--- config.mk ---
export PLATFORM = ihp-sg13g2
export DESIGN_NAME = mem_ctrl_buf
export DESIGN_NICKNAME = d
export VERILOG_FILES = /design/src/rtl/mem_ctrl_pkg.sv /design/src/rtl/mem_ctrl_buf_req_fifo.sv /design/src/rtl/mem_ctrl_buf.sv
export SDC_FILE = /design/constraint.sdc
export NUM_CORES = 1
export LEC_CHECK = 0
export ABC_AREA = 1
export BUFFER_PORTS_ARGS = -buffer_cell sg13g2_buf_2
export CAP_MARGIN = 10
export CORE_ASPECT_RATIO = 0.6
export CORE_UTILIZATION = 58
export DETAILED_ROUTE_END_ITERATION = 8
export HOLD_SLACK_MARGIN = 0.08
export PLACE_DENSITY = 0.82
export SYNTH_ARGS = -nofsm -noshare
export SYNTH_HDL_FRONTEND = slang
export SYNTH_HIERARCHICAL = 1
export SYNTH_SLANG_ARGS = --single-unit
--- constraint.sdc ---
create_clock -name I_clk -period 1.6 [get_ports I_clk]
set_input_delay 0.08 -clock I_clk [delete_from_list [all_inputs] [get_ports I_clk]]
set_output_delay 0.08 -clock I_clk [all_outputs]
set_load 0.02 [all_outputs]
--- src/rtl/mem_ctrl_pkg.sv ---
// Shared types for the buffered memory controller: FSM state encoding,
// access-size width and the packed request-entry width.
package mem_ctrl_pkg;

  localparam int SIZE_W = 2;

  typedef enum logic [1:0] {
    IDLE     = 2'd0,
    WAIT_RD  = 2'd1,
    WAIT_RDY = 2'd2
  } state_t;

  // One FIFO entry is {write, size, addr, data}.
  function automatic int req_width(input int addr_w, input int data_w);
    return 1 + SIZE_W + addr_w + data_w;
  endfunction

endpackage

--- src/rtl/mem_ctrl_buf_req_fifo.sv ---
// Synchronous request FIFO with a combinational head read. DEPTH must be a
// power of two so the pointers wrap naturally.
module req_fifo #(
  parameter int WIDTH = 8,
  parameter int DEPTH = 4
) (
  input  logic                     I_clk,
  input  logic                     I_reset,
  input  logic                     push,
  input  logic                     pop,
  input  logic [WIDTH-1:0]         wdata,
  output logic [WIDTH-1:0]         rdata,
  output logic                     full,
  output logic                     empty,
  output logic [$clog2(DEPTH):0]   count
);

  localparam int PTR_W = $clog2(DEPTH);
  localparam int CNT_W = PTR_W + 1;

  logic [WIDTH-1:0] mem [DEPTH];
  logic [PTR_W-1:0] wr_ptr;
  logic [PTR_W-1:0] rd_ptr;
  logic             do_push;
  logic             do_pop;

  // A push is refused when full, even if a pop frees a slot this cycle.
  assign do_push = push && !full;
  assign do_pop  = pop && !empty;

  assign full  = (count == CNT_W'(DEPTH));
  assign empty = (count == '0);
  assign rdata = mem[rd_ptr];

  always_ff @(posedge I_clk) begin
    if (!I_reset) begin
      wr_ptr <= '0;
      rd_ptr <= '0;
      count  <= '0;
    end else begin
      if (do_push) wr_ptr <= wr_ptr + PTR_W'(1);
      if (do_pop)  rd_ptr <= rd_ptr + PTR_W'(1);
      case ({do_push, do_pop})
        2'b10:   count <= count + CNT_W'(1);
        2'b01:   count <= count - CNT_W'(1);
        default: count <= count;
      endcase
    end
  end

  always_ff @(posedge I_clk) begin
    if (do_push) mem[wr_ptr] <= wdata;
  end

endmodule

--- src/rtl/mem_ctrl_buf.sv ---
// Buffered memory controller: CPU requests are queued in req_fifo and issued
// in order to the memory port. Optional read timeout via MEM_CTRL_TIMEOUT_EN.
module mem_ctrl_buf
  import mem_ctrl_pkg::*;
#(
  parameter int DATA_W      = 16,
  parameter int ADDR_W      = 16,
  parameter int DEPTH       = 4,
  parameter int TIMEOUT_CYC = 255
) (
  input  logic              I_clk,
  input  logic              I_reset,
  input  logic              I_exec,
  input  logic              I_write,
  input  logic [SIZE_W-1:0] I_size,
  input  logic [ADDR_W-1:0] I_addr,
  input  logic [DATA_W-1:0] I_data,
  output logic              O_ready,
  output logic [DATA_W-1:0] O_data,
  output logic              O_data_ready,
  output logic              O_busy,
  output logic              O_error,
  input  logic              MEM_ready,
  output logic              MEM_exec,
  output logic              MEM_write,
  output logic [ADDR_W-1:0] MEM_addr,
  output logic [SIZE_W-1:0] MEM_size,
  output logic [DATA_W-1:0] MEM_data_out,
  input  logic [DATA_W-1:0] MEM_data_in,
  input  logic              MEM_data_ready
);

  localparam int REQ_W = req_width(ADDR_W, DATA_W);
  localparam int CNT_W = $clog2(DEPTH) + 1;

  state_t            state;
  state_t            next_state;
  logic [REQ_W-1:0]  req_in;
  logic [REQ_W-1:0]  req_head;
  logic              fifo_full;
  logic              fifo_empty;
  logic [CNT_W-1:0]  fifo_count;
  logic              issue;
  logic              capture;
  logic              timeout_hit;

  assign req_in = {I_write, I_size, I_addr, I_data};

  req_fifo #(
    .WIDTH (REQ_W),
    .DEPTH (DEPTH)
  ) u_req_fifo (
    .I_clk   (I_clk),
    .I_reset (I_reset),
    .push    (I_exec),
    .pop     (issue),
    .wdata   (req_in),
    .rdata   (req_head),
    .full    (fifo_full),
    .empty   (fifo_empty),
    .count   (fifo_count)
  );

  assign O_ready = !fifo_full;
  assign O_busy  = (fifo_count != '0) || (state != IDLE);

  always_ff @(posedge I_clk) begin
    if (!I_reset) state <= IDLE;
    else          state <= next_state;
  end

  always_comb begin
    next_state = state;
    case (state)
      IDLE:     if (issue) next_state = req_head[REQ_W-1] ? WAIT_RDY : WAIT_RD;
      WAIT_RD:  if (MEM_data_ready || timeout_hit) next_state = WAIT_RDY;
      WAIT_RDY: if (MEM_ready) next_state = IDLE;
      default:  next_state = IDLE;
    endcase
  end

`ifdef MEM_CTRL_TIMEOUT_EN
  localparam int TO_W = $clog2(TIMEOUT_CYC + 1);
  logic [TO_W-1:0] to_cnt;

  always_ff @(posedge I_clk) begin
    if (!I_reset)             to_cnt <= '0;
    else if (issue)           to_cnt <= '0;
    else if (state == WAIT_RD) to_cnt <= to_cnt + TO_W'(1);
  end
`endif

  // Real read data arriving on the timeout cycle takes priority over the error.
  always_comb begin
    issue   = (state == IDLE) && !fifo_empty && MEM_ready;
    capture = (state == WAIT_RD) && MEM_data_ready;
`ifdef MEM_CTRL_TIMEOUT_EN
    timeout_hit = (state == WAIT_RD) && !MEM_data_ready &&
                  (to_cnt == TO_W'(TIMEOUT_CYC - 1));
`else
    timeout_hit = 1'b0;
`endif
  end

  always_ff @(posedge I_clk) begin
    if (!I_reset) begin
      MEM_exec     <= 1'b0;
      MEM_write    <= 1'b0;
      MEM_addr     <= '0;
      MEM_size     <= '0;
      MEM_data_out <= '0;
      O_data       <= '0;
      O_data_ready <= 1'b0;
    end else begin
      MEM_exec     <= issue;
      O_data_ready <= capture || timeout_hit;
      if (issue) begin
        MEM_write    <= req_head[REQ_W-1];
        MEM_size     <= req_head[REQ_W-2 -: SIZE_W];
        MEM_addr     <= req_head[DATA_W +: ADDR_W];
        MEM_data_out <= req_head[DATA_W-1:0];
      end
      if (capture)          O_data <= MEM_data_in;
      else if (timeout_hit) O_data <= '1;
    end
  end

`ifdef MEM_CTRL_TIMEOUT_EN
  always_ff @(posedge I_clk) begin
    if (!I_reset) O_error <= 1'b0;
    else          O_error <= timeout_hit;
  end
`else
  assign O_error = 1'b0;
`endif

endmodule

==> flow_summary.json, run 1 <==
{
  "status": "complete, no violations",
  "holdPathEnd": "state[1]",
  "wl_um": 32890,
  "synth_warnings": 4,
  "core.rowCount": 35,
  "period_share_pct": 93.11,
  "fanout_violations": 0,
  "drc": 0,
  "pin_count": 112,
  "layout_setup_ws_ns": 0.1103,
  "nets": 1505,
  "ys_ff_latch": 204,
  "grtUsagemetal3_pct": 16.52,
  "crit_fanout": 8,
  "finClkSkew_ns": 0.005816,
  "netlist_area_mm2": 0.01774,
  "post_cts_resized": 0,
  "core_mm2": 0.02978,
  "clk_pin_slew_ns": 0.03,
  "min_delay_path_depth": 5,
  "ir_worst_vdd_v": 0.008231,
  "top_usage_layer": "Metal2",
  "worstSetupEndpointType": "register",
  "cts_sinks": 204,
  "reg2reg_setup_slack_ns": 0.11,
  "critPathTopFamily": "simple AND/OR/NAND/NOR gates",
  "tightestPinTransition_ns": 0.2887,
  "required_ns": 1.77,
  "pre_cts_ws_ns": 0.1316,
  "cellPowerDensity_mw_per_mm2": 778.4,
  "r2r_start": "u_req_fifo/count[1]",
  "cap_violations": 0,
  "min_from": "MEM_ready",
  "worstPathCellList": "nor2_2, nand2_1, inv_1, nor2_1, nand2_2, buf_1, buf_1, nor2_1, nor3_2",
  "dieArea_mm2": 0.04446,
  "gp_congestion": 0.5097,
  "slowest_delay_ns": 0.24,
  "diodes": 0,
  "clkLatencyLatePin_ns": 0.29,
  "cellLeakagePower_nw": 644.7,
  "grt.metal4_usage_pct": 0.07024,
  "place_area_mm2": 0.01962,
  "setup_viol": 0,
  "fin_tns_setup_ns": 0,
  "numCtsBuffers": 31,
  "routed_via_density": 5.330,
  "synthCells": 1003,
  "max_slew_margin_pct": 88.48,
  "cts_root_buffer": "buf_8",
  "gr-total-overflow": 0,
  "cp_num_buf_inv": 3,
  "drt_iter0_drc": 330,
  "reg2reg_to": "MEM_data_out[12]",
  "start_util_pct": 59.57,
  "dp_hpwl_um": 24620,
  "taps": 0,
  "metal2_usage_pct": 22.99,
  "ant_nets": 0,
  "ys_seq_area_share_pct": 56.33,
  "arrival_ns": 1.66,
  "antenna_found_initial": 0,
  "die-width_um": 260.8,
  "grt_pass1_wl_um": 52180,
  "drt_pre_antenna_iters": 4,
  "maxSlewViolCount": 0,
  "hold_class": "in -> reg",
  "cts_tree": "built",
  "clockBufferDepth": 3,
  "fin_crit_ns": 1.490,
  "fmax_ghz": 0.6713,
  "routed-via-count": 7728,
  "portBuffers": 110,
  "drive_gt1_share_pct": 15.86,
  "die_h_um": 170.5,
  "avgSynthCellArea_um2": 17.69,
  "critical_path_class": "reg -> reg",
  "grt_use_total_pct": 9.709,
  "ff2ff_path_depth": 9,
  "netlist-cell-type-count": 30,
  "stdcell_area_mm2": 0.02192,
  "htree_levels": 2,
  "slowest_stage": "buf_1",
  "area_growth_pct": 23.57,
  "fillers": 1312,
  "grt_max_degree": 9,
  "wire_per_inst_um": 22.68,
  "hold_viol": 0,
  "hold_ws_ns": 0.1636,
  "grt_pass1_vias": 8176,
  "startpoint_type": "register"
}
## metal layers
metal	vias to the layer above	routed length [um]	share of wire, %
Metal5	-	35	0.11
Metal4	2	683	2.1
Metal3	135	15410	47
Metal2	3437	16760	51
Metal1	4154	-	-
## power by group
group | total, mW | switching (mW) | internal [mW]
Clock | 4.20 | 1.44 | 2.76
Combinational | 3.23 | 1.99 | 1.24
Sequential | 9.64 | 0.586 | 9.05
Total | 17.1 | 4.01 | 13.1
## sequential cells by signal, indices dropped and copies added, names as in the netlist, named ones only
signal	count
MEM_data_out	16
u_req_fifo/count	3
state	2
MEM_size	2
MEM_exec	1
u_req_fifo/rd_ptr	2
MEM_addr	16
u_req_fifo/mem	140
MEM_write	1
O_data	16
u_req_fifo/wr_ptr	2
O_data_ready	1
## Yosys cell counts (all sizes together)
| library cell | number | share of area (%) |
|---|---|---|
| nand2 | 234 | 9.7 |
| dfrbpq | 204 | 56 |
| o21ai | 141 | 7.2 |
| nor2 | 117 | 5.3 |
| a21oi | 74 | 3.8 |
| buf | 69 | 8.2 |
| inv | 55 | 2.0 |
| nor3 | 55 | 4.4 |
| a22oi | 35 | 2.1 |
| nand2b | 4 | 0.20 |
| nand3 | 4 | 0.20 |
| nor2b | 3 | 0.15 |
| tiehi | 2 | 0.082 |
| xnor2 | 2 | 0.16 |
| and2 | 1 | 0.051 |
| and3 | 1 | 0.072 |
| nand4 | 1 | 0.061 |
| tielo | 1 | 0.041 |
## worst max path at each step
stage	endpoint	cells after the start	startpoint
2_1_floorplan	register	12	u_req_fifo/count[2]
3_3_place_gp	MEM_addr[3]	10	u_req_fifo/count[2]
3_5_place_dp	MEM_addr[3]	10	u_req_fifo/count[2]
4_1_cts	MEM_addr[3]	10	u_req_fifo/count[2]
5_1_grt	state[1]	11	register
6_report	MEM_data_out[12]	9	u_req_fifo/count[1]
## layout make-up
cell class | count | area [um^2] | area share, %
inverter | 55 | 348.4 | 1.589
multi-input combinational | 672 | 5929 | 27.05
clock buffer | 33 | 1388 | 6.331
timing repair buffer | 280 | 2765 | 12.61
sequential | 204 | 9994 | 45.58
clock inverter | 1 | 10.89 | 0.04966
tie | 205 | 1488 | 6.786
## cell families after synthesis
| logic type | Yosys count | share of synthesized area [%] |
|---|---|---|
| AO/OA/AOI/OAI | 250 | 13.17 |
| other | 3 | 0.1227 |
| buffers and inverters | 124 | 10.13 |
| XOR/XNOR | 2 | 0.1636 |
| flip-flops | 204 | 56.33 |
| AND/OR/NAND/NOR | 420 | 20.09 |
## cell usage in the layout (no fill, tap or decap), drive strengths merged
master       netlist  layout
a21oi             74      74
and3               1       1
nand4              1       1
nor2             117     117
buf               69     258
nand2            234     234
nor3              55      55
nor2b              3       3
nand2b             4       4
inv               55      56
nand3              4       4
a22oi             35      35
and2               1       1
xnor2              2       2
tiehi              2     204
dfrbpq           204     204
o21ai            141     141
dlygate4sd3        0      55
tielo              1       1
## stage by stage
step           std cells  power, mW  utilization, %
3_5_place_dp        1360      12.76           65.87
6_report            1450      17.07           73.61
2_1_floorplan       1205      11.94               -
4_1_cts             1449      17.08           73.58
3_3_place_gp        1360      12.58           65.87
5_1_grt             1450      17.77           73.61
## worst register-to-register path, stage delays in order, from the launching register on
cell	delay [ns]
dfrbpq_1	0.21
nor2_2	0.13
nand2_1	0.11
inv_1	0.08
nor2_1	0.06
nand2_2	0.12
buf_1	0.24
buf_1	0.23
nor2_1	0.10
nor3_2	0.09
## timing repair
item                                    CTS  global route
setup buffers                             0             1
hold buffers                             55             0
endpoints found under the hold margin   162             0
endpoints found under the setup margin    0             1
(Power assumes the default switching activity.)
==> run 2, diff against run 1 <==
--- a/config.mk
+++ b/config.mk
@@ -9,11 +9,11 @@
 export BUFFER_PORTS_ARGS = -buffer_cell sg13g2_buf_2
 export CAP_MARGIN = 10
 export CORE_ASPECT_RATIO = 0.6
+export CORE_MARGIN = 20
 export CORE_UTILIZATION = 58
 export DETAILED_ROUTE_END_ITERATION = 8
 export HOLD_SLACK_MARGIN = 0.08
 export PLACE_DENSITY = 0.82
 export SYNTH_ARGS = -nofsm -noshare
 export SYNTH_HDL_FRONTEND = slang
-export SYNTH_HIERARCHICAL = 1
 export SYNTH_SLANG_ARGS = --single-unit
==> run 2 against run 1 <==
  * Routed wire length is 5.0% higher
  * Worst setup slack gained 0.11 ns
  * Total power down 7.9%
  * Critical endpoint is now O_data[6]
  * Highest routed layer unchanged
  * Area after synthesis shrank 4.1%
  * Largest power group unchanged
  * First-iteration DRC count rose by 21%
==> flow_summary.json, run 2 <==
{
  "fmax_ghz": 0.7250,
  "min_from": "I_exec",
  "routed_via_density": 5.558,
  "required_ns": 1.78,
  "wire_per_inst_um": 24.70,
  "fillers": 1170,
  "hold_class": "in -> reg",
  "synth_top_cell_area_share_pct": 58.77,
  "core.rowCount": 34,
  "regMostFlops": "u_req_fifo.mem",
  "arrival_ns": 1.55,
  "netlist_area_mm2": 0.01701,
  "combPwrFrac_pct": 15.8,
  "total_power_mw": 15.72,
  "post_cts.repair.setup_buffers": 0,
  "r2r_start": "state[0]",
  "period_share_pct": 86.21,
  "synth_ff_type": "dfrbpq_1",
  "start_util_pct": 59.93,
  "holdPathEnd": "u_req_fifo.wr_ptr[0]",
  "worstSetupEndpointType": "register",
  "ys_ff_latch": 204,
  "cellLeakagePower_nw": 586.2,
  "ir_worst_vdd_v": 0.03874,
  "synth_warnings": 1,
  "nets": 1453,
  "dieArea_mm2": 0.04507,
  "cellPowerDensity_mw_per_mm2": 728.6,
  "cts_tree": "built",
  "grt_pass1_wl_um": 53220,
  "min_delay_path_depth": 5,
  "reg2reg_setup_slack_ns": 0.22,
  "drt_pre_antenna_iters": 5,
  "largest_register_ffs": 140,
  "maxSlewViolCount": 0,
  "max_slew_margin_pct": 88.93,
  "crit_fanout": 8,
  "yosysMostFrequentCell": "dfrbpq_1",
  "clk_pin_slew_ns": 0.03,
  "grt_pass1_vias": 7894,
  "synthCells": 954,
  "ff2ff_path_depth": 7,
  "pin_count": 112,
  "numCtsBuffers": 31,
  "area_growth_pct": 26.84,
  "ys_seq_area_share_pct": 58.77,
  "ant_nets": 0,
  "grt_max_degree": 9,
  "antenna_found_initial": 0,
  "ys_top_cells_by_area": "dfrbpq_1 (59%), o21ai_1 (10%), nand2_1 (6.6%)",
  "finClkSkew_ns": 0.006412,
  "avgSynthCellArea_um2": 17.83,
  "post_cts_resized": 0,
  "startpoint_type": "register",
  "setup_viol": 0,
  "dp_hpwl_um": 23990,
  "portBuffers": 110,
  "final_cell_mix": "dfrbpq_1 (204), tiehi (204), o21ai_1 (195)",
  "hold_viol": 0,
  "tightestPinTransition_ns": 0.2775,
  "clkLatencyLatePin_ns": 0.29,
  "fin_crit_ns": 1.379,
  "core_mm2": 0.02838,
  "seqPwrFrac_pct": 57.0,
  "gr-total-overflow": 0,
  "synth_top_cells_by_count": "dfrbpq_1 (204), o21ai_1 (195), nand2_1 (154)",
  "gp_congestion": 0.4910,
  "swShare_pct": 21.37,
  "diodes": 0,
  "fin_tns_setup_ns": 0,
  "grt_use_total_pct": 9.967,
  "netlist-cell-type-count": 23,
  "drc": 0,
  "cap_violations": 0,
  "die_h_um": 172.6,
  "htree_levels": 2,
  "critical_path_class": "reg -> reg",
  "clkPwrFrac_pct": 27.1,
  "rsz0062_at_grt": "no",
  "yosysTopAreaCell": "dfrbpq_1",
  "clockBufferDepth": 3,
  "wl_um": 34530,
  "fanout_violations": 0,
  "drive_gt1_share_pct": 11.95,
  "power.switching_mw": 3.359,
  "routed-via-count": 7770,
  "p_int_mw": 12.36,
  "die-width_um": 261.1,
  "taps": 0,
  "drt_iter0_drc": 400,
  "cts_root_buffer": "buf_8",
  "reg2reg_to": "O_data[6]",
  "status": "complete, no violations",
  "cts_sinks": 204
}
[run 2: changes by cell type after synthesis, sizes merged, moves of 2 or more]
cell and delta:
nor2 -103, nand2 -74, o21ai +54, nor3 -52, inv +43, mux2 +34
nand2b +34, a21oi +21, nand3 +2, nor2b -2, xnor2 -2
[run 2: power by group through the flow]
stage | Clock (mW) | Combinational (mW) | Sequential (mW)
after floorplan | 0 | 1.58 | 9.00
after global placement | 0 | 2.24 | 8.97
after detailed placement | 0 | 2.32 | 9.00
after CTS | 4.24 | 2.44 | 8.95
after global routing | 4.46 | 2.76 | 9.04
final | 4.26 | 2.49 | 8.96
[run 2: kinds of logic (layout without fill, tap and decap cells)]
logic type / after synthesis / after routing / synth area share (%)
other: 2 / 205 / 0.08536
DFF: 204 / 204 / 58.77
and+or+nand+nor: 224 / 224 / 10.35
muxes: 34 / 34 / 3.628
AOI/OAI and AO/OA: 324 / 324 / 17.67
buffers and inverters: 166 / 407 / 9.496
[run 2: area by class of cell]
| cell class | instances | area (um^2) | area share [%] |
|---|---|---|---|
| Clock buffer | 33 | 1388 | 6.435 |
| Clock inverter | 1 | 10.89 | 0.05047 |
| Inverter | 98 | 538.9 | 2.498 |
| Multi-Input combinational cell | 582 | 5383 | 24.96 |
| Sequential cell | 204 | 9994 | 46.33 |
| Tie cell | 205 | 1488 | 6.897 |
| Timing Repair Buffer | 275 | 2769 | 12.84 |
[run 2: worst max-delay path by stage]
stage | cells past startpoint | endpoint | start
floorplan | 8 | u_req_fifo.wr_ptr[1] | u_req_fifo.count[0]
global placement | 7 | u_req_fifo.mem[0][29] | u_req_fifo.count[0]
detailed placement | 8 | u_req_fifo.mem[1][5] | u_req_fifo.count[0]
CTS | 7 | O_data[6] | state[0]
global route | 6 | u_req_fifo.mem[0][33] | u_req_fifo.count[0]
finish | 7 | O_data[6] | state[0]
[run 2: timing repair]
action,CTS,global route
hold buffers,55,0
hold endpoints to repair,155,0
endpoints found under the setup margin,0,0
[run 2: metrics by stage]
stage / setup slack, ns / utilization, % / instance area [um^2] / hold slack, ns / cells
2_1_floorplan: 0.6384 / - / 18480 / 0.2201 / 1157
3_3_place_gp: 0.3910 / 67.92 / 19270 / 0.2753 / 1309
3_5_place_dp: 0.3333 / 67.92 / 19270 / 0.2764 / 1309
4_1_cts: 0.2913 / 76.02 / 21570 / 0.09741 / 1398
5_1_grt: 0.1158 / 76.02 / 21570 / 0.1125 / 1398
6_report: 0.2207 / 76.02 / 21570 / 0.1129 / 1398
[run 2: critical path: stages (launching register included)]
cell and delay (ns):
dfrbpq_1 0.19, inv_1 0.05, nor2_1 0.12, nand2_2 0.18
buf_1 0.18, o21ai_1 0.11, a21oi_1 0.05, dlygate4sd3_1 0.38
[run 2: per-layer routing]
metal   track usage [%]  up-vias  share of wire (%)  wire, um
Metal1                -     4017                  -         -
Metal4           0.7101        4                5.1      1772
Metal5                0        -              0.023         8
Metal2            25.14     3512                 52     18060
Metal3            15.38      237                 43     14680
==> run 3, diff against run 2 <==
--- a/config.mk
+++ b/config.mk
@@ -5,7 +5,7 @@
 export SDC_FILE = /design/constraint.sdc
 export NUM_CORES = 1
 export LEC_CHECK = 0
-export ABC_AREA = 1
+export ABC_AREA = 0
 export BUFFER_PORTS_ARGS = -buffer_cell sg13g2_buf_2
 export CAP_MARGIN = 10
 export CORE_ASPECT_RATIO = 0.6
==> run 3 against run 2 <==
  * Area after synthesis down 1.5%
  * Core utilization down 1.3 points
  * Final area fell by 2.6%
  * Critical path type unchanged
  * Clock-buffer cell count stayed put
  * Largest cell class unchanged
  * Register-to-register slack worse by 0.14 ns
  * Combinational power decreased by 14%
==> flow_summary.json, run 3 <==
{
  "gp_congestion": 0.5012,
  "fin_tns_setup_ns": 0,
  "fin_crit_ns": 1.517,
  "layout_setup_ws_ns": 0.08303,
  "drive_gt1_share_pct": 16.34,
  "clk_pin_slew_ns": 0.03,
  "portBuffers": 110,
  "period_share_pct": 94.81,
  "setup_viol": 0,
  "start_util_pct": 59.52,
  "nets": 1114,
  "seq_area_mm2": 0.009994,
  "fillers": 1097,
  "ant_nets": 0,
  "ys_ff_latch": 204,
  "metal2_length_um": 15500,
  "clockBufferDepth": 3,
  "synth_top_cell_area_share_pct": 59.69,
  "grt_pass1_wl_um": 44520,
  "tightestPinTransition_ns": 0.3281,
  "wl_um": 28920,
  "drc": 0,
  "netlist_area_mm2": 0.01674,
  "taps": 0,
  "grt_pass1_vias": 6286,
  "regMostFlops": "u_req_fifo.mem",
  "total_power_mw": 15.35,
  "routed_via_density": 5.496,
  "drt_iter0_drc": 201,
  "netlist-cell-type-count": 29,
  "grt_use_total_pct": 8.496,
  "crit_fanout": 8,
  "cts_root_buffer": "buf_8",
  "synth_warnings": 1,
  "multi_input_area_mm2": 0.005646,
  "die_h_um": 171.6,
  "startpoint_type": "register",
  "hold_class": "in -> reg",
  "grt_max_degree": 9,
  "dp_hpwl_um": 21240,
  "final_cell_mix": "dfrbpq_1 (204), tiehi (204), mux2_1 (134)",
  "synth_ff_type": "dfrbpq_1",
  "fmax_ghz": 0.6592,
  "diodes": 0,
  "cts_sinks": 204,
  "finClkSkew_ns": 0.007295,
  "ys_seq_area_share_pct": 59.69,
  "fanout_violations": 0,
  "critical_path_class": "reg -> reg",
  "cts_tree": "built",
  "core.rowCount": 34,
  "ys_top_cells_by_area": "dfrbpq_1 (60%), mux2_1 (15%), mux4_1 (8.0%)",
  "pin_count": 112,
  "largest_register_ffs": 140,
  "routed-via-count": 5820,
  "metal4_length_um": 567,
  "avgSynthCellArea_um2": 26.20,
  "numCtsBuffers": 31,
  "antenna_found_initial": 0,
  "max_slew_margin_pct": 86.92,
  "yosysTopAreaCell": "dfrbpq_1",
  "hold_ws_ns": 0.1314,
  "maxSlewViolCount": 0,
  "synth_top_cells_by_count": "dfrbpq_1 (204), mux2_1 (134), nand2_1 (91)",
  "cap_violations": 0,
  "ir_worst_vdd_v": 0.01097,
  "worstSetupEndpointType": "register",
  "rsz0062_at_grt": "no",
  "yosysMostFrequentCell": "dfrbpq_1",
  "area_growth_pct": 25.49,
  "die-width_um": 259.3,
  "synthCells": 639,
  "required_ns": 1.78,
  "pre_cts_ws_ns": 0.2037,
  "status": "complete, no violations",
  "cellPowerDensity_mw_per_mm2": 730.5,
  "wire_per_inst_um": 27.31,
  "cellLeakagePower_nw": 616.7,
  "clkLatencyLatePin_ns": 0.29,
  "htree_levels": 2,
  "wl_metal3_um": 12850,
  "arrival_ns": 1.69,
  "core_mm2": 0.02813,
  "gr-total-overflow": 0,
  "drt_pre_antenna_iters": 5,
  "reg2reg_setup_slack_ns": 0.08,
  "hold_viol": 0,
  "dieArea_mm2": 0.04451
}
## run 3: worst paths after layout
path / from / end / cells after the start
hold reg to reg: MEM_addr[14] / MEM_addr[14] / 2
hold / removal: I_exec / u_req_fifo.count[0] / 5
setup reg to reg: register / state[1] / 5
setup / recovery: register / state[1] / 5
## run 3: routing by layer
layer / vias to the layer above / track usage, % / part of all wire [%]
Metal1: 3101 / - / -
Metal2: 2632 / 21.39 / 54
Metal3: 87 / 13.54 / 44
Metal4: 0 / 0.08082 / 2.0
Metal5: - / 0 / 0
## run 3: critical path: stages (launching register included)
cell           delay [ns]
dfrbpq_1             0.29
buf_2                0.28
mux4_1               0.32
nand2_1              0.08
o21ai_1              0.05
dlygate4sd3_1        0.38
## run 3: final cells by class
cell class	instances	area share, %
tie cells	205	7.081
repair buffers	230	11.67
multi-input cells	380	26.87
inverters	6	0.1554
flip-flops and latches	204	47.56
clock buffers	33	6.606
clock inverters	1	0.05181
## run 3: power by group
group | total (mW) | internal [mW] | switching (mW)
sequential | 8.99 | 8.53 | 0.463
clock | 4.20 | 2.76 | 1.44
combinational | 2.15 | 1.30 | 0.856
total | 15.3 | 12.6 | 2.76
## run 3: kinds of logic (layout without fill, tap and decap cells)
| family | after synthesis | in the layout | share of synthesized area (%) |
|---|---|---|---|
| simple gates | 119 | 119 | 5.527 |
| mux | 176 | 176 | 23.32 |
| flops | 204 | 204 | 59.69 |
| xor+xnor | 5 | 5 | 0.4335 |
| compound gates | 80 | 80 | 4.443 |
| buf+inv | 53 | 270 | 6.502 |
| other cells | 2 | 205 | 0.08669 |
## run 3: stage by stage
step	std cells	instance area (um^2)	utilization [%]
CTS	1059	21010	74.68
global route	1059	21010	74.69
global placement	971	18730	66.58
floorplan	842	18220	-
detailed placement	971	18730	66.58
finish	1059	21010	74.69
## run 3: timing repair
action	CTS	global route
setup buffers	0	0
setup endpoints to repair	0	1
resized for setup	0	1
endpoints found under the hold margin	159	0
hold buffers	54	0
